--- src/rtl/serial_pkg.sv ---
// Shared definitions for the serial transmitter and receiver: frame states,
// line levels and the default bit period.
package serial_pkg;

   typedef enum logic [2:0] {
      ST_IDLE   = 3'd0,
      ST_START  = 3'd1,
      ST_DATA   = 3'd2,
      ST_PARITY = 3'd3,
      ST_STOP   = 3'd4
   } tx_state_e;

   localparam logic LINE_IDLE = 1'b1;
   localparam logic START_BIT = 1'b0;
   localparam logic STOP_BIT  = 1'b1;

   localparam int CLKS_PER_BIT_DEF = 16;

endpackage

--- src/rtl/serial_frame_tx_if.sv ---
// Producer-side handshake and serial line of the frame transmitter.
interface serial_frame_tx_if #(
   parameter int DATA_W = 8
);
   logic [DATA_W-1:0] tx_data;
   logic              tx_valid;
   logic              tx_ready;
   logic              tx_line;
   logic              tx_busy;

   modport master (
      output tx_data, tx_valid,
      input  tx_ready, tx_line, tx_busy
   );

   modport slave (
      input  tx_data, tx_valid,
      output tx_ready, tx_line, tx_busy
   );
endinterface

--- src/rtl/baud_tick_gen.sv ---
// Modulo-CLKS_PER_BIT counter; tick marks the last cycle of each bit period.
module baud_tick_gen #(
   parameter int CLKS_PER_BIT = 16
) (
   input  logic clk,
   input  logic reset,
   input  logic clear,
   output logic tick
);
   localparam int CW = (CLKS_PER_BIT > 1) ? $clog2(CLKS_PER_BIT) : 1;
   localparam logic [CW-1:0] LAST = CW'(CLKS_PER_BIT - 1);

   logic [CW-1:0] cnt;

   always_ff @(posedge clk or posedge reset) begin
      if (reset) begin
         cnt <= '0;
      end else if (clear || cnt == LAST) begin
         cnt <= '0;
      end else begin
         cnt <= cnt + 1'b1;
      end
   end

   assign tick = (cnt == LAST);
endmodule

--- src/rtl/serial_frame_tx.sv ---
// Parallel-in, serial-out frame transmitter: start, DATA_W bits LSB first,
// optional even parity, stop.
//
//   state  | meaning
//   IDLE   | line high, ready for a byte
//   START  | driving the start bit
//   DATA   | driving data bits, LSB first
//   PARITY | driving the captured even-parity bit
//   STOP   | driving the stop bit
module serial_frame_tx
   import serial_pkg::*;
#(
   parameter int DATA_W       = 8,
   parameter int CLKS_PER_BIT = CLKS_PER_BIT_DEF,
   parameter int PARITY_EN    = 1
) (
   input  logic                clk,
   input  logic                reset,
   serial_frame_tx_if.slave    bus
);
   localparam int BIT_W = $clog2(DATA_W + 1);
   localparam logic [BIT_W-1:0] BIT_LAST = BIT_W'(DATA_W);

   localparam logic [2:0] IDLE   = ST_IDLE;
   localparam logic [2:0] START  = ST_START;
   localparam logic [2:0] DATA   = ST_DATA;
   localparam logic [2:0] PARITY = ST_PARITY;
   localparam logic [2:0] STOP   = ST_STOP;

   logic [2:0]        state;
   logic [DATA_W-1:0] shift_q;
   logic [BIT_W-1:0]  bit_cnt;
   logic              parity_q;
   logic              line_q;
   logic              baud_clear;
   logic              tick;

   // Holding the counter clear in IDLE aligns every frame's first bit period.
   assign baud_clear = (state == IDLE);

   baud_tick_gen #(
      .CLKS_PER_BIT (CLKS_PER_BIT)
   ) u_baud (
      .clk   (clk),
      .reset (reset),
      .clear (baud_clear),
      .tick  (tick)
   );

   // The line is registered, so each bit is loaded from shift_q[0] on the
   // edge that starts its period and the register shifts in the same edge.
   always_ff @(posedge clk or posedge reset) begin
      if (reset) begin
         state    <= IDLE;
         shift_q  <= '0;
         bit_cnt  <= '0;
         parity_q <= 1'b0;
         line_q   <= LINE_IDLE;
      end else begin
         case (state)
            IDLE: begin
               if (bus.tx_valid) begin
                  state    <= START;
                  shift_q  <= bus.tx_data;
                  parity_q <= ^bus.tx_data;
                  bit_cnt  <= '0;
                  line_q   <= START_BIT;
               end
            end
            START: begin
               if (tick) begin
                  state   <= DATA;
                  line_q  <= shift_q[0];
                  shift_q <= shift_q >> 1;
                  bit_cnt <= BIT_W'(1);
               end
            end
            DATA: begin
               if (tick) begin
                  if (bit_cnt == BIT_LAST) begin
                     bit_cnt <= '0;
                     if (PARITY_EN != 0) begin
                        state  <= PARITY;
                        line_q <= parity_q;
                     end else begin
                        state  <= STOP;
                        line_q <= STOP_BIT;
                     end
                  end else begin
                     line_q  <= shift_q[0];
                     shift_q <= shift_q >> 1;
                     bit_cnt <= bit_cnt + 1'b1;
                  end
               end
            end
            PARITY: begin
               if (tick) begin
                  state  <= STOP;
                  line_q <= STOP_BIT;
               end
            end
            STOP: begin
               if (tick) begin
                  state  <= IDLE;
                  line_q <= LINE_IDLE;
               end
            end
            default: begin
               state  <= IDLE;
               line_q <= LINE_IDLE;
            end
         endcase
      end
   end

   assign bus.tx_ready = (state == IDLE);
   assign bus.tx_busy  = (state != IDLE);
   assign bus.tx_line  = line_q;
endmodule

--- src/flat_wrapper.sv ---
// flat-port wrapper written by rule: the top's interface ports become plain ports
module serial_frame_tx_flat import serial_pkg::*;
#(
   parameter int DATA_W       = 8,
   parameter int CLKS_PER_BIT = CLKS_PER_BIT_DEF,
   parameter int PARITY_EN    = 1
)
  (clk, reset, bus_tx_data, bus_tx_valid, bus_tx_ready, bus_tx_line, bus_tx_busy);
  serial_frame_tx_if #(.DATA_W(DATA_W)) bus_i ();
  input  logic clk;
  input  logic reset;
  input wire logic [$bits(bus_i.tx_data)-1:0] bus_tx_data;
  input wire logic [$bits(bus_i.tx_valid)-1:0] bus_tx_valid;
  output wire logic [$bits(bus_i.tx_ready)-1:0] bus_tx_ready;
  output wire logic [$bits(bus_i.tx_line)-1:0] bus_tx_line;
  output wire logic [$bits(bus_i.tx_busy)-1:0] bus_tx_busy;
  assign bus_i.tx_data = bus_tx_data;
  assign bus_i.tx_valid = bus_tx_valid;
  assign bus_tx_ready = bus_i.tx_ready;
  assign bus_tx_line = bus_i.tx_line;
  assign bus_tx_busy = bus_i.tx_busy;
  serial_frame_tx #(.DATA_W(DATA_W), .CLKS_PER_BIT(CLKS_PER_BIT), .PARITY_EN(PARITY_EN)) u_core (.clk(clk), .reset(reset), .bus(bus_i));
endmodule
--- config.mk ---
export PLATFORM = asap7
export DESIGN_NAME = serial_frame_tx_flat
export DESIGN_NICKNAME = d
export VERILOG_FILES = /design/src/rtl/serial_pkg.sv /design/src/rtl/serial_frame_tx_if.sv /design/src/rtl/baud_tick_gen.sv /design/src/rtl/serial_frame_tx.sv /design/src/flat_wrapper.sv
export SDC_FILE = /design/constraint.sdc
export NUM_CORES = 1
export LEC_CHECK = 0
export ABC_CLOCK_PERIOD_IN_PS = 190
export BUFFER_PORTS_ARGS = -buffer_cell BUFx2_ASAP7_75t_R
export CORE_MARGIN = 0.75
export CORE_UTILIZATION = 53
export CORNER = BC
export DETAILED_ROUTE_END_ITERATION = 7
export PLACE_DENSITY_LB_ADDON = 0.3
export SETUP_SLACK_MARGIN = 20.0
export SLEW_MARGIN = 15
export SYNTH_ARGS = -nofsm -noshare
export SYNTH_HDL_FRONTEND = slang
export SYNTH_SLANG_ARGS = --single-unit
export TNS_END_PERCENT = 1
--- constraint.sdc ---
# times in ps, capacitances in fF
create_clock -name clk -period 190 [get_ports clk]
set_input_delay 38 -clock clk [delete_from_list [all_inputs] [get_ports clk]]
set_output_delay 38 -clock clk [all_outputs]
set_load 1 [all_outputs]
# --- Word level (Yosys, flattened, before mapping) ---
# Cells that the tools add are included.
word_totals:
  register_bits: 21
  input_bits: 11
  output_inout_bits: 3
  word_cells: 57
classes:
  addsub: 2
  n_eq_ne: 14
  n_mux: 24
  n_reduce_logical: 11
op_table:
  columns: ["operator", "n"]
  rows:
  - ["two-way mux 8 bit", 4]
  - ["one-hot mux 8 bit (3 select lines)", 1]
  - ["two-way mux 4 bit", 5]
  - ["two-way mux 3 bit", 6]
  - ["one-hot mux 3 bit (5 select lines)", 1]
  - ["inequality test 2 x 1 -> 1 bit, second input constant", 6]
  - ["one-hot mux 4 bit (3 select lines)", 1]
  - ["adder 4 x 1 -> 4 bit, second input constant", 2]
  - ["equality test 4 bit, second input constant", 2]
  - ["AND reduction 4 bit", 2]
  - ["XOR reduction 8 bit", 1]
  - ["equality test 3 x 2 -> 1 bit, second input constant", 2]
  - ["AND reduction 6 bit", 1]
  - ["nonzero test 3 bit", 2]
  - ["two-way mux 1 bit", 5]
  - ["AND reduction 5 bit", 1]
  - ["inequality test 2 bit, second input constant", 2]
  - ["one-hot mux 1 bit (4 select lines)", 1]
  - ["equality test 3 x 1 -> 1 bit, second input constant", 1]
  - ["equality test 3 bit, second input constant", 1]
  - ["logical NOT 3 bit", 1]
  - ["AND reduction 2 bit", 1]
  - ["OR reduction 2 bit", 1]
  - ["logical OR 1 bit", 1]

# --- Logic depth before layout (Yosys ltp) ---
# Gate-level depths: netlist (run 1).
logic_depth:
  word_depth: 4
  mapped_depth: 7
  depth_no_buf: 5

# --- Hierarchy ---
# A second synthesis (run 1) with hierarchy kept.
unflattened:
  cells_unflattened: 146
  area_unflattened_um2: 20.470
by_module_without_submodules:
  columns: ["module", "n_inst", "cells_each", "area_per_inst_um2", "seq_area_each_um2"]
  rows:
  - ["serial_frame_tx", 1, 127, 17.365, 6.444]
  - ["baud_tick_gen", 1, 19, 3.106, 1.516]

# --- Worst setup path before layout (run 1) ---
# OpenSTA, ideal clock, no wires.
synth_path:
  kind: "reg-to-reg"
  start: "register u_core.u_baud.cnt[0]"
  end: "register u_core.shift_q[3]"
  setup_time_ps: 15.3
  t_arrival_ps: 190.8
  required_time_ps: 174.7
  slack_ps: -16.1
  stages_incl_launch_ff: 7
  path_buffers: 1
  synth_period_minus_slack_ps: 206.1
  path_cell_list: "DFFASRHQNx1 > OR4x1 > BUFx6f > OR4x1 > OA31x2 > AO221x1 > OAI21x1"
synth_between:
  elab_chain_cells: 3
  elab_cells_between_ends: 4
  cone_classes: "eq/ne (3); reduce/logical (1)"
synth_rtl:
  columns: ["item", "line_no", "source"]
  rows:
  - ["start: declaration", "baud_tick_gen.sv:13", "logic [CW-1:0] cnt;"]
  - ["start signal: assignment", "baud_tick_gen.sv:21", "cnt <= cnt + 1'b1;"]
  - ["equality test 4 bit (*)", "baud_tick_gen.sv:25", "assign tick = (cnt == LAST);"]
  - ["inequality test 2 x 1 -> 1 bit (no line)", null, null]
  - ["AND reduction 5 bit (no line) (*)", null, null]
  - ["end signal: assignment", "serial_frame_tx.sv:64", "shift_q <= bus.tx_data;"]
  - ["end signal: assignment", "serial_frame_tx.sv:74", "shift_q <= shift_q >> 1;"]
  - ["end signal: assignment", "serial_frame_tx.sv:91", "shift_q <= shift_q >> 1;"]
  - ["end: declaration", "serial_frame_tx.sv:31", "logic [DATA_W-1:0] shift_q;"]
# Mark *: on every way between the ends. The rest lies on a longest branch, timed or not.
# A chain may end at the register's enable or synchronous reset.

# --- Worst setup path after layout (run 1) ---
layout_path:
  start: "register u_core.u_baud.cnt[1]"
  end: "register u_core.shift_q[3]"
# Same word-level chain as after synthesis.

==> flow_summary_export.csv, run 1 <==
group,metric,value,unit
synth,synth_cell_types,31,
die,rows,22,
sta,layout_setup_ws,6.58,ps
setup_path,cp_num_buf_inv,0,
sta,final-max-slew-violation-count,0,
setup_path,cpLargestDelayFamily,"compound AO/OA/AOI/OAI gates",
global_route,grt_pass1_wl,605,um
cells_and_area,nets,205,
setup_path,cp_max_fo,5,
setup_path,r2r_slack,7,ps
hold_path,hold_class,"primary input to asynchronous set/reset pin",
die,pin_count,14,
synth,ys_seq_area_share,39.9,%
route,routed-wl-m4,25,um
setup_path,cp-startpoint,"u_core.u_baud.cnt[1]$_DFF_PP0_",
setup_path,crit_slowest_cell,"DFFASRHQNx1",
cells_and_area,diodes,0,
placed_design,globalplace.congestion,0.485,
setup_path,startpoint_type,"flip-flop",
sta,rsz0062_at_grt,"true",
synth,yosys_warnings,1,
setup_path,end_kind,"flip-flop",
global_route,grt_use_total,7.92,%
die,die_h,7.64,um
die,core-area,36.2,um2
clocking,clock_sinks,21,
global_route,grt_max_degree,16,
cells_and_area,layout_common_cells,"BUFx3, DFFASRHQNx1, TIEHIx1, AO21x1, BUFx2",
setup_path,critPathCapture,"u_core.shift_q[3]$_DFFE_PP0P_",
pwr,peakVddDrop,9730,uV
synth,synth_area_per_cell,0.143,um2
clocking,cts_max_path_buffers,2,
placed_design,io_buffers,13,
cells_and_area,area_delta_synth_final,24.0,%
clocking,worstSkewPairLatency,35,ps
route,avgRoutedWirePerCell,1.42,um
synth,syn-cell-area,20.0,um2
die,dieArea,58.3,um2
setup_path,critical_path_arrival,205,ps
route,wl,337,um
setup_path,cp_slowest_stage_delay,47,ps
synth,synth-seq-cells,21,
sta,whs,10.5,ps
synth,yosysTopAreaCell,"DFFASRHQNx1",
setup_path,rr_endpoint,"u_core.shift_q[3]$_DFFE_PP0P_",
global_route,grt_overflow,0,
cells_and_area,final_common_cell,"BUFx3",
die,start_util,55.1,%
clocking,cts_root_buf,"BUFx2",
setup_path,critical_path_depth,5,
pwr,power.switching,362,uW
sta,setup_viol,0,
pwr,clkPwrFrac,8.3,%
setup_path,crit_top_cell,"OR4x1",
route,wirelength_m2,126,um
sta,worstMarginPinSlew,57.1,ps
clocking,clkTransAtPathRegs,26,ps
setup_path,timing.rr.start,"u_core.u_baud.cnt[1]$_DFF_PP0_",
sta,max_freq,5450,MHz
setup_path,critPathRequiredTime,211,ps
sta,relSlewSlack,82.1,%
route,via_per_inst,6.09,
pwr,switching_share,38.9,%
pwr,comb_power_share,60.5,%
cells_and_area,drive_above_1_share,38.3,%
outcome,status,"complete, no violations",
pwr,seqPwrFrac,31.2,%
pwr,internal-power,570,uW
setup_path,crit_chain,"OR4x1 > OR4x1 > OA31x2 > AO221x1 > OAI21x1",
clocking,holdBufCountCts,0,
route,detail-route-antenna-nets,0,
placed_design,place.detailed.hpwl,254,um
clocking,cts-buffers-inserted,3,
synth,netlist_instances,140,
sta,finalHoldViolations,0,
sta,post-route-period-util,96.5,%
die,die_x,7.64,um
run,cap_violations,0,
setup_path,reg2reg_depth,5,
setup_path,worstSetupPathType,"flip-flop to flip-flop",
route,m3_length,175,um
placed_design,place_ws,6.73,ps
route,drtPass1Iterations,3,
route,drc_errors,0,
synth,yosysTopAreaCellShare,39.9,%
global_route,grt_pass1_vias,1406,
synth,netlist_top_cells_area,"DFFASRHQNx1, AO21x1, XNOR2x2",
clocking,h-tree-depth,1,
pwr,powerDensity,37700,nW/um2
pwr,p_leak,0.0141,uW
sta,finalCriticalPeriod,183,ps
sta,final.setup_skew,3.21,ps
clocking,tritoncts,"done",
route,drtIter0Drc,39,
route,vias,1443,
-- through the flow --
stage / cells / power, uW / TNS (ps) / utilization, % / area [um2]
2_1_floorplan: 160 / 759 / -56.1 / - / 20.8
3_3_place_gp: 223 / 798 / 0 / 64.1 / 23.2
3_5_place_dp: 223 / 804 / 0 / 64.1 / 23.2
4_1_cts: 237 / 932 / 0 / 68.3 / 24.7
5_1_grt: 237 / 970 / 0 / 68.3 / 24.7
6_report: 237 / 932 / 0 / 68.3 / 24.7
-- cell usage after synthesis, drive strengths merged --
cell type  count
AO21          17
OR3            3
AO32           1
XNOR2          7
OR2            1
NOR2          12
AND5           2
AND2           5
OA21           4
NAND2          6
INV           14
AO221          3
BUF            8
OR4            2
OA211          1
AND4           4
OAI21          5
TIEHI          1
AOI21          7
AND3          12
DFFASRHQN     21
OA31           1
AOI22          1
XOR2           2
-- state kept, by name, summed over array words and instances, names as in the netlist --
signal / count
u_core.bit_cnt: 4
u_core.bus.tx_line: 1
u_core.parity_q: 1
u_core.shift_q: 8
u_core.state: 3
u_core.u_baud.cnt: 4
-- kinds of logic after synthesis --
logic type	count (synthesis)	share of synthesized area [%]
simple gates	47	22.6
compound gates	40	21.7
buf+inv	22	8.40
flops	21	39.9
xor+xnor	9	7.23
other cells	1	0.219
-- power groups by stage --
stage          sequential, uW  clock [uW]  combinational [uW]
2_1_floorplan             303           0                 456
6_report                  291        77.5                 564
5_1_grt                   295        83.0                 592
3_3_place_gp              303           0                 495
4_1_cts                   291        78.1                 563
3_5_place_dp              304           0                 500
-- routing by layer --
metal / global-route usage [%] / vias up / share of wire, %
M2: 18.6 / 789 / 37
M7: 0 / - / 0
M3: 16.0 / 73 / 52
M5: 1.90 / 0 / 2.7
M6: 0 / 0 / 0
M4: 2.08 / 13 / 7.4
M1: - / 568 / -
-- layout make-up --
cell class / count / area (um2)
Fill cell: 185 / 11.5
Tie cell: 21 / 0.919
Tap cell: 44 / 1.28
Timing Repair Buffer: 36 / 2.96
Inverter: 14 / 0.656
Multi-Input combinational cell: 97 / 10.7
Sequential cell: 21 / 7.96
Clock buffer: 4 / 0.292
-- timing repair --
| action | in CTS | in global routing |
|---|---|---|
| pin swaps | 1 | 0 |
| setup buffers | 9 | 0 |
| resized for setup | 6 | 0 |
| endpoints found under the setup margin | 14 | 17 |
| cloned | 1 | 0 |
-- how the worst min path moves through the flow --
stage | slack (ps) | to
finish | 10 | u_core.u_baud.cnt[3]$_DFF_PP0_
global route | 10 | u_core.u_baud.cnt[0]$_DFF_PP0_
CTS | 11 | u_core.u_baud.cnt[0]$_DFF_PP0_
detailed placement | 38 | u_core.shift_q[3]$_DFFE_PP0P_
global placement | 38 | u_core.shift_q[3]$_DFFE_PP0P_
floorplan | 37 | u_core.shift_q[7]$_DFFE_PP0P_
No activity file was read; power rests on OpenSTA's default activity.
==> run 2: changes to the inputs <==
- ABC_AREA: unset -> 1
- CORE_UTILIZATION: 53 -> 54
==> flow_summary_export.csv, run 2 <==
group,metric,value,unit
route,wl,411,um
die,die_h,8.05,um
setup_path,cp-startpoint,"u_core.state[2]$_DFFE_PP0P_",
cells_and_area,area_delta_synth_final,25.5,%
sta,finalHoldViolations,0,
setup_path,startpoint_type,"flip-flop",
synth,netlist_top_cells_area,"DFFASRHQNx1, OAI21x1, NAND2x1",
sta,final-max-slew-violation-count,0,
synth,yosysTopAreaCell,"DFFASRHQNx1",
global_route,grt_max_degree,14,
global_route,top_usage_layer,"M3",
synth,netlist_instances,172,
pwr,peakVddDrop,2570,uV
cells_and_area,utilization,68.7,%
setup_path,end_kind,"flip-flop",
clocking,cts_max_path_buffers,2,
synth,syn-cell-area,23.2,um2
synth,synth_comb_area_leader,"simple AND/OR/NAND/NOR gates",
outcome,violations,"setup timing",
clocking,cts_root_buf,"BUFx2",
global_route,grtUsagem3,19.6,%
die,start_util,54.8,%
route,drtIter0Drc,16,
synth,synth_ff_type,"DFFASRHQNx1",
global_route,grt_use_total,8.39,%
placed_design,globalplace.congestion,0.502,
die,rows,24,
setup_path,cp_max_fo,4,
hold_path,hold_class,"primary input to asynchronous set/reset pin",
placed_design,io_buffers,13,
route,detail-route-antenna-nets,0,
die,pin_count,14,
setup_path,reg2reg_depth,9,
synth,synth-xor-area-share,6.23,%
setup_path,critical_path_arrival,218,ps
sta,final.setup_skew,3.27,ps
die,die_x,8.05,um
clocking,worstSkewPairLatency,35,ps
setup_path,timing.rr.start,"u_core.state[2]$_DFFE_PP0P_",
cells_and_area,final_common_cell,"INVx1",
sta,finalCriticalPeriod,193,ps
synth,async_flop_share,100,%
route,avgRoutedWirePerCell,1.48,um
synth,synth_compound_area_share,20.6,%
clocking,holdBufCountCts,0,
route,drc_errors,0,
setup_path,worstSetupPathType,"flip-flop to flip-flop",
setup_path,critPathRequiredTime,215,ps
die,dieArea,64.8,um2
synth,yosys-top-cells-count,"INVx1, OAI21x1, DFFASRHQNx1",
sta,worstMarginPinSlew,59.0,ps
route,drtPass1Iterations,2,
route,vias,1569,
synth,synth_fa_ha_area_share,0,%
clocking,h-tree-depth,1,
die,core-area,42.3,um2
sta,setup_viol,11,
run,cap_violations,0,
placed_design,place.detailed.hpwl,329,um
route,via_per_inst,5.66,
cells_and_area,diodes,0,
cells_and_area,layout_common_cells,"INVx1, OAI21x1, DFFASRHQNx1, TIEHIx1, NAND2x1",
sta,rsz0062_at_grt,"true",
cells_and_area,largest_reg_flops,8,
sta,max_freq,5180,MHz
global_route,grt_pass1_wl,707,um
sta,whs,9.18,ps
clocking,clock_sinks,21,
synth,synth-seq-cells,21,
sta,relSlewSlack,81.6,%
synth,ys_seq_area_share,34.3,%
synth,yosys_warnings,1,
pwr,p_total,218,uW
synth,synth_area_per_cell,0.135,um2
clocking,cts-buffers-inserted,3,
outcome,status,"finished with violations",
sta,post-route-period-util,102,%
global_route,use_m2,16.9,%
synth,synth_cell_types,21,
global_route,grt_pass1_vias,1665,
cells_and_area,nets,241,
cells_and_area,top_register,"u_core.shift_q",
synth,yosysTopAreaCellShare,34.3,%
synth,synthSimpleGateAreaFrac,30.2,%
clocking,clkTransAtPathRegs,28,ps
sta,layout_setup_ws,-2.92,ps
pwr,p_leak,0.0188,uW
global_route,m4_usage,1.70,%
global_route,grt_overflow,0,
synth,yosysMostFrequentCell,"INVx1",
pwr,powerDensity,7490,nW/um2
cells_and_area,reg_top3,"u_core.shift_q: 8 flops, u_core.bit_cnt: 4 flops, u_core.u_baud.cnt: 4 flops",
clocking,tritoncts,"done",
cells_and_area,drive_above_1_share,31.9,%
[run 2: cell types whose count changed after synthesis, sizes merged, moves of 4 or more]
cell / before / now
XNOR2: 7 / 1
AND3: 12 / 2
INV: 14 / 36
NOR3: 0 / 10
NAND2: 6 / 23
AO21: 17 / 1
XOR2: 2 / 8
OAI21: 5 / 25
AND4: 4 / 0
NOR2: 12 / 19
BUF: 8 / 3
NAND3: 0 / 4
[run 2: worst max-delay path: stages, from the launching register on]
cell         delay [ps]
DFFASRHQNx1          46
BUFx6f               17
NAND2x2              12
BUFx6f               16
NOR2x2                9
OAI21x1              23
NAND3x2              14
BUFx3                19
NAND2x1               8
OA21x2               17
[run 2: report_power, final]
part | internal, uW | total (uW) | switching [uW]
combinational | 17.7 | 34.9 | 17.2
sequential | 102 | 102 | 0
clock | 28.3 | 80.8 | 52.5
total | 148 | 218 | 69.7
[run 2: routing by layer]
layer  wire length [um]  vias up
M7                    0        -
M6                    0        0
M5                    7        0
M4                   16       11
M3                  233       51
M2                  153      883
M1                    -      624
[run 2: final cells by class]
cell class | instances | area (um2)
clock buffers | 4 | 0.292
repair buffers | 36 | 3.51
well taps | 48 | 1.40
inverters | 36 | 1.63
flip-flops and latches | 21 | 7.96
tie cells | 21 | 0.919
multi-input cells | 111 | 13.4
fillers | 222 | 13.2
[run 2: logic make-up (layout without fill, tap and decap cells)]
kind of cell / after synthesis / after routing
AOI/OAI and AO/OA: 42 / 42
xor gates and xnor gates: 9 / 9
buffers and inverters: 39 / 76
DFF: 21 / 21
other: 1 / 21
and+or+nand+nor: 60 / 60
[run 2: final timing paths]
| check | end | slack (ps) |
|---|---|---|
| min in group clk | u_core.parity_q$_DFFE_PP0P_ | 17 |
| worst max register to register | u_core.bit_cnt[1]$_DFFE_PP0P_ | -3 |
| worst min-delay path | u_core.state[0]$_DFFE_PP0P_ | 9 |
| worst min register to register | u_core.bus.tx_line$_DFFE_PP1P_ | 51 |
| worst max-delay path | u_core.bit_cnt[1]$_DFFE_PP0P_ | -3 |
| max in group asynchronous | u_core.shift_q[7]$_DFFE_PP0P_ | 131 |
[run 2: stage by stage]
step | area, um2 | setup slack [ps] | TNS, ps | instances
floorplan | 24.1 | -8.77 | -114 | 192
global placement | 27.5 | 2.51 | 0 | 265
detailed placement | 27.5 | -0.230 | -0.230 | 265
CTS | 28.7 | -2.21 | -8.66 | 276
global route | 29.1 | -8.57 | -99.9 | 277
finish | 29.1 | -2.92 | -22.9 | 277
[run 2: timing repair]
| item | CTS | global route |
|---|---|---|
| endpoints found under the hold margin | 0 | 0 |
| pin swaps | 6 | 3 |
| gates resized for setup | 12 | 7 |
| setup endpoints to repair | 20 | 18 |
| setup buffers | 7 | 1 |
==> run 3: changes to the inputs <==
- REMOVE_ABC_BUFFERS: unset -> 1
- TNS_END_PERCENT: 1 -> 100
==> flow_summary_export.csv, run 3 (synthesized netlist as in run 2, its figures left out) <==
group,metric,value,unit
global_route,grt_max_degree,14,
clocking,cts_root_buf,"BUFx2",
sta,final-max-slew-violation-count,0,
sta,rsz0062_at_grt,"true",
clocking,tritoncts,"done",
clocking,clkTransAtPathRegs,27,ps
route,wl,413,um
sta,finalCriticalPeriod,197,ps
clocking,worstSkewPairLatency,35,ps
clocking,cts-buffers-inserted,3,
cells_and_area,fillers,213,
global_route,grt_pass1_vias,1616,
global_route,grt_pass1_wl,709,um
setup_path,cp_max_fo,6,
run,cap_violations,0,
cells_and_area,layout_common_cells,"INVx1, OAI21x1, BUFx3, DFFASRHQNx1, TIEHIx1",
sta,layout_setup_ws,-6.82,ps
global_route,grt_use_total,8.53,%
cells_and_area,area_delta_synth_final,28.7,%
pwr,peakVddDrop,2520,uV
setup_path,critical_path_arrival,220,ps
placed_design,io_buffers,13,
die,pin_count,14,
cells_and_area,diodes,0,
die,die_h,8.05,um
cells_and_area,reg_top3,"u_core.shift_q: 8 flops, u_core.bit_cnt: 4 flops, u_core.u_baud.cnt: 4 flops",
hold_path,hold_class,"primary input to asynchronous set/reset pin",
cells_and_area,nets,247,
setup_path,timing.rr.start,"u_core.state[2]$_DFFE_PP0P_",
setup_path,rr_endpoint,"u_core.shift_q[5]$_DFFE_PP0P_",
cells_and_area,drive_above_1_share,34.9,%
route,drtIter0Drc,17,
setup_path,startpoint_type,"flip-flop",
setup_path,reg2reg_depth,9,
clocking,holdBufCountCts,0,
pwr,powerDensity,7310,nW/um2
sta,post-route-period-util,104,%
placed_design,globalplace.congestion,0.489,
sta,final.setup_skew,3.12,ps
sta,whs,10.3,ps
route,avgRoutedWirePerCell,1.46,um
outcome,violations,"setup timing",
route,vias,1555,
setup_path,worstSetupPathType,"flip-flop to flip-flop",
sta,relSlewSlack,81.3,%
route,drtPass1Iterations,2,
placed_design,place.detailed.hpwl,319,um
placed_design,place_ws,-1.16,ps
setup_path,critPathRequiredTime,213,ps
global_route,grt_overflow,0,
outcome,status,"finished with violations",
cells_and_area,top_register,"u_core.shift_q",
sta,max_freq,5080,MHz
die,rows,24,
die,dieArea,64.8,um2
cells_and_area,multi_input_area,13.7,um2
cells_and_area,seq_area,7.96,um2
setup_path,r2r_slack,-7,ps
route,via_per_inst,5.49,
cells_and_area,utilization,70.5,%
sta,worstMarginPinSlew,59.9,ps
cells_and_area,final_common_cell,"INVx1",
die,start_util,54.8,%
setup_path,end_kind,"flip-flop",
clocking,clock_sinks,21,
die,die_x,8.05,um
cells_and_area,largest_reg_flops,8,
clocking,h-tree-depth,1,
sta,finalHoldViolations,0,
die,core-area,42.3,um2
clocking,cts_max_path_buffers,2,
pwr,p_leak,0.0197,uW
route,drc_errors,0,
sta,setup_viol,15,
route,detail-route-antenna-nets,0,
-- run 3: cell type report --
class	count	share of cell area, %
inverters	36	5.52
clock buffers	4	0.977
tie cells	21	3.08
repair buffers	42	13.1
multi-input cells	111	45.9
flip-flops and latches	21	26.7
well taps	48	4.69
-- run 3: worst max path at each step --
stage | slack (ps) | from | endpoint | cells past startpoint
3_3_place_gp | 2 | u_core.state[2]$_DFFE_PP0P_ | u_core.shift_q[6]$_DFFE_PP0P_ | 8
6_report | -7 | u_core.state[2]$_DFFE_PP0P_ | u_core.shift_q[5]$_DFFE_PP0P_ | 9
5_1_grt | -15 | u_core.state[2]$_DFFE_PP0P_ | u_core.shift_q[5]$_DFFE_PP0P_ | 9
2_1_floorplan | -40 | u_core.state[0]$_DFFE_PP0P_ | u_core.bit_cnt[1]$_DFFE_PP0P_ | 6
3_5_place_dp | -1 | u_core.state[2]$_DFFE_PP0P_ | u_core.shift_q[4]$_DFFE_PP0P_ | 8
4_1_cts | -4 | u_core.state[0]$_DFFE_PP0P_ | bus_tx_busy | 6
-- run 3: critical path, stage by stage (launching register included) --
cell	delay, ps
DFFASRHQNx1	52
BUFx3	18
BUFx6f	13
NAND2x2	7
NOR2x2	9
OAI21x1	18
NAND3x2	25
BUFx6f	21
NOR3x1	11
NOR2x1	9
-- run 3: per-stage QoR --
stage / total power [uW] / std cells / cell area [um2] / setup TNS (ps)
2_1_floorplan: 131 / 189 / 23.7 / -570
3_3_place_gp: 140 / 267 / 27.8 / 0
3_5_place_dp: 140 / 267 / 27.8 / -5.92
4_1_cts: 218 / 281 / 29.4 / -24.8
5_1_grt: 226 / 283 / 29.8 / -181
6_report: 218 / 283 / 29.8 / -57.3
-- run 3: metal layers --
layer | vias to the layer above | wire length [um] | track usage [%]
M1 | 634 | - | -
M2 | 856 | 154 | 18.1
M3 | 54 | 227 | 19.2
M4 | 11 | 20 | 1.45
M5 | 0 | 11 | 2.19
M6 | 0 | 0 | 0
M7 | - | 0 | 0
-- run 3: power by group --
group | total (uW) | switching, uW | internal [uW]
combinational | 34.5 | 16.9 | 17.6
sequential | 102 | 0 | 102
clock | 81.4 | 53.2 | 28.3
-- run 3: what timing repair did --
| item | CTS | global route |
|---|---|---|
| setup buffers | 10 | 2 |
| endpoints found under the setup margin | 20 | 19 |
| gates resized for setup | 11 | 4 |
| pin swaps | 11 | 4 |
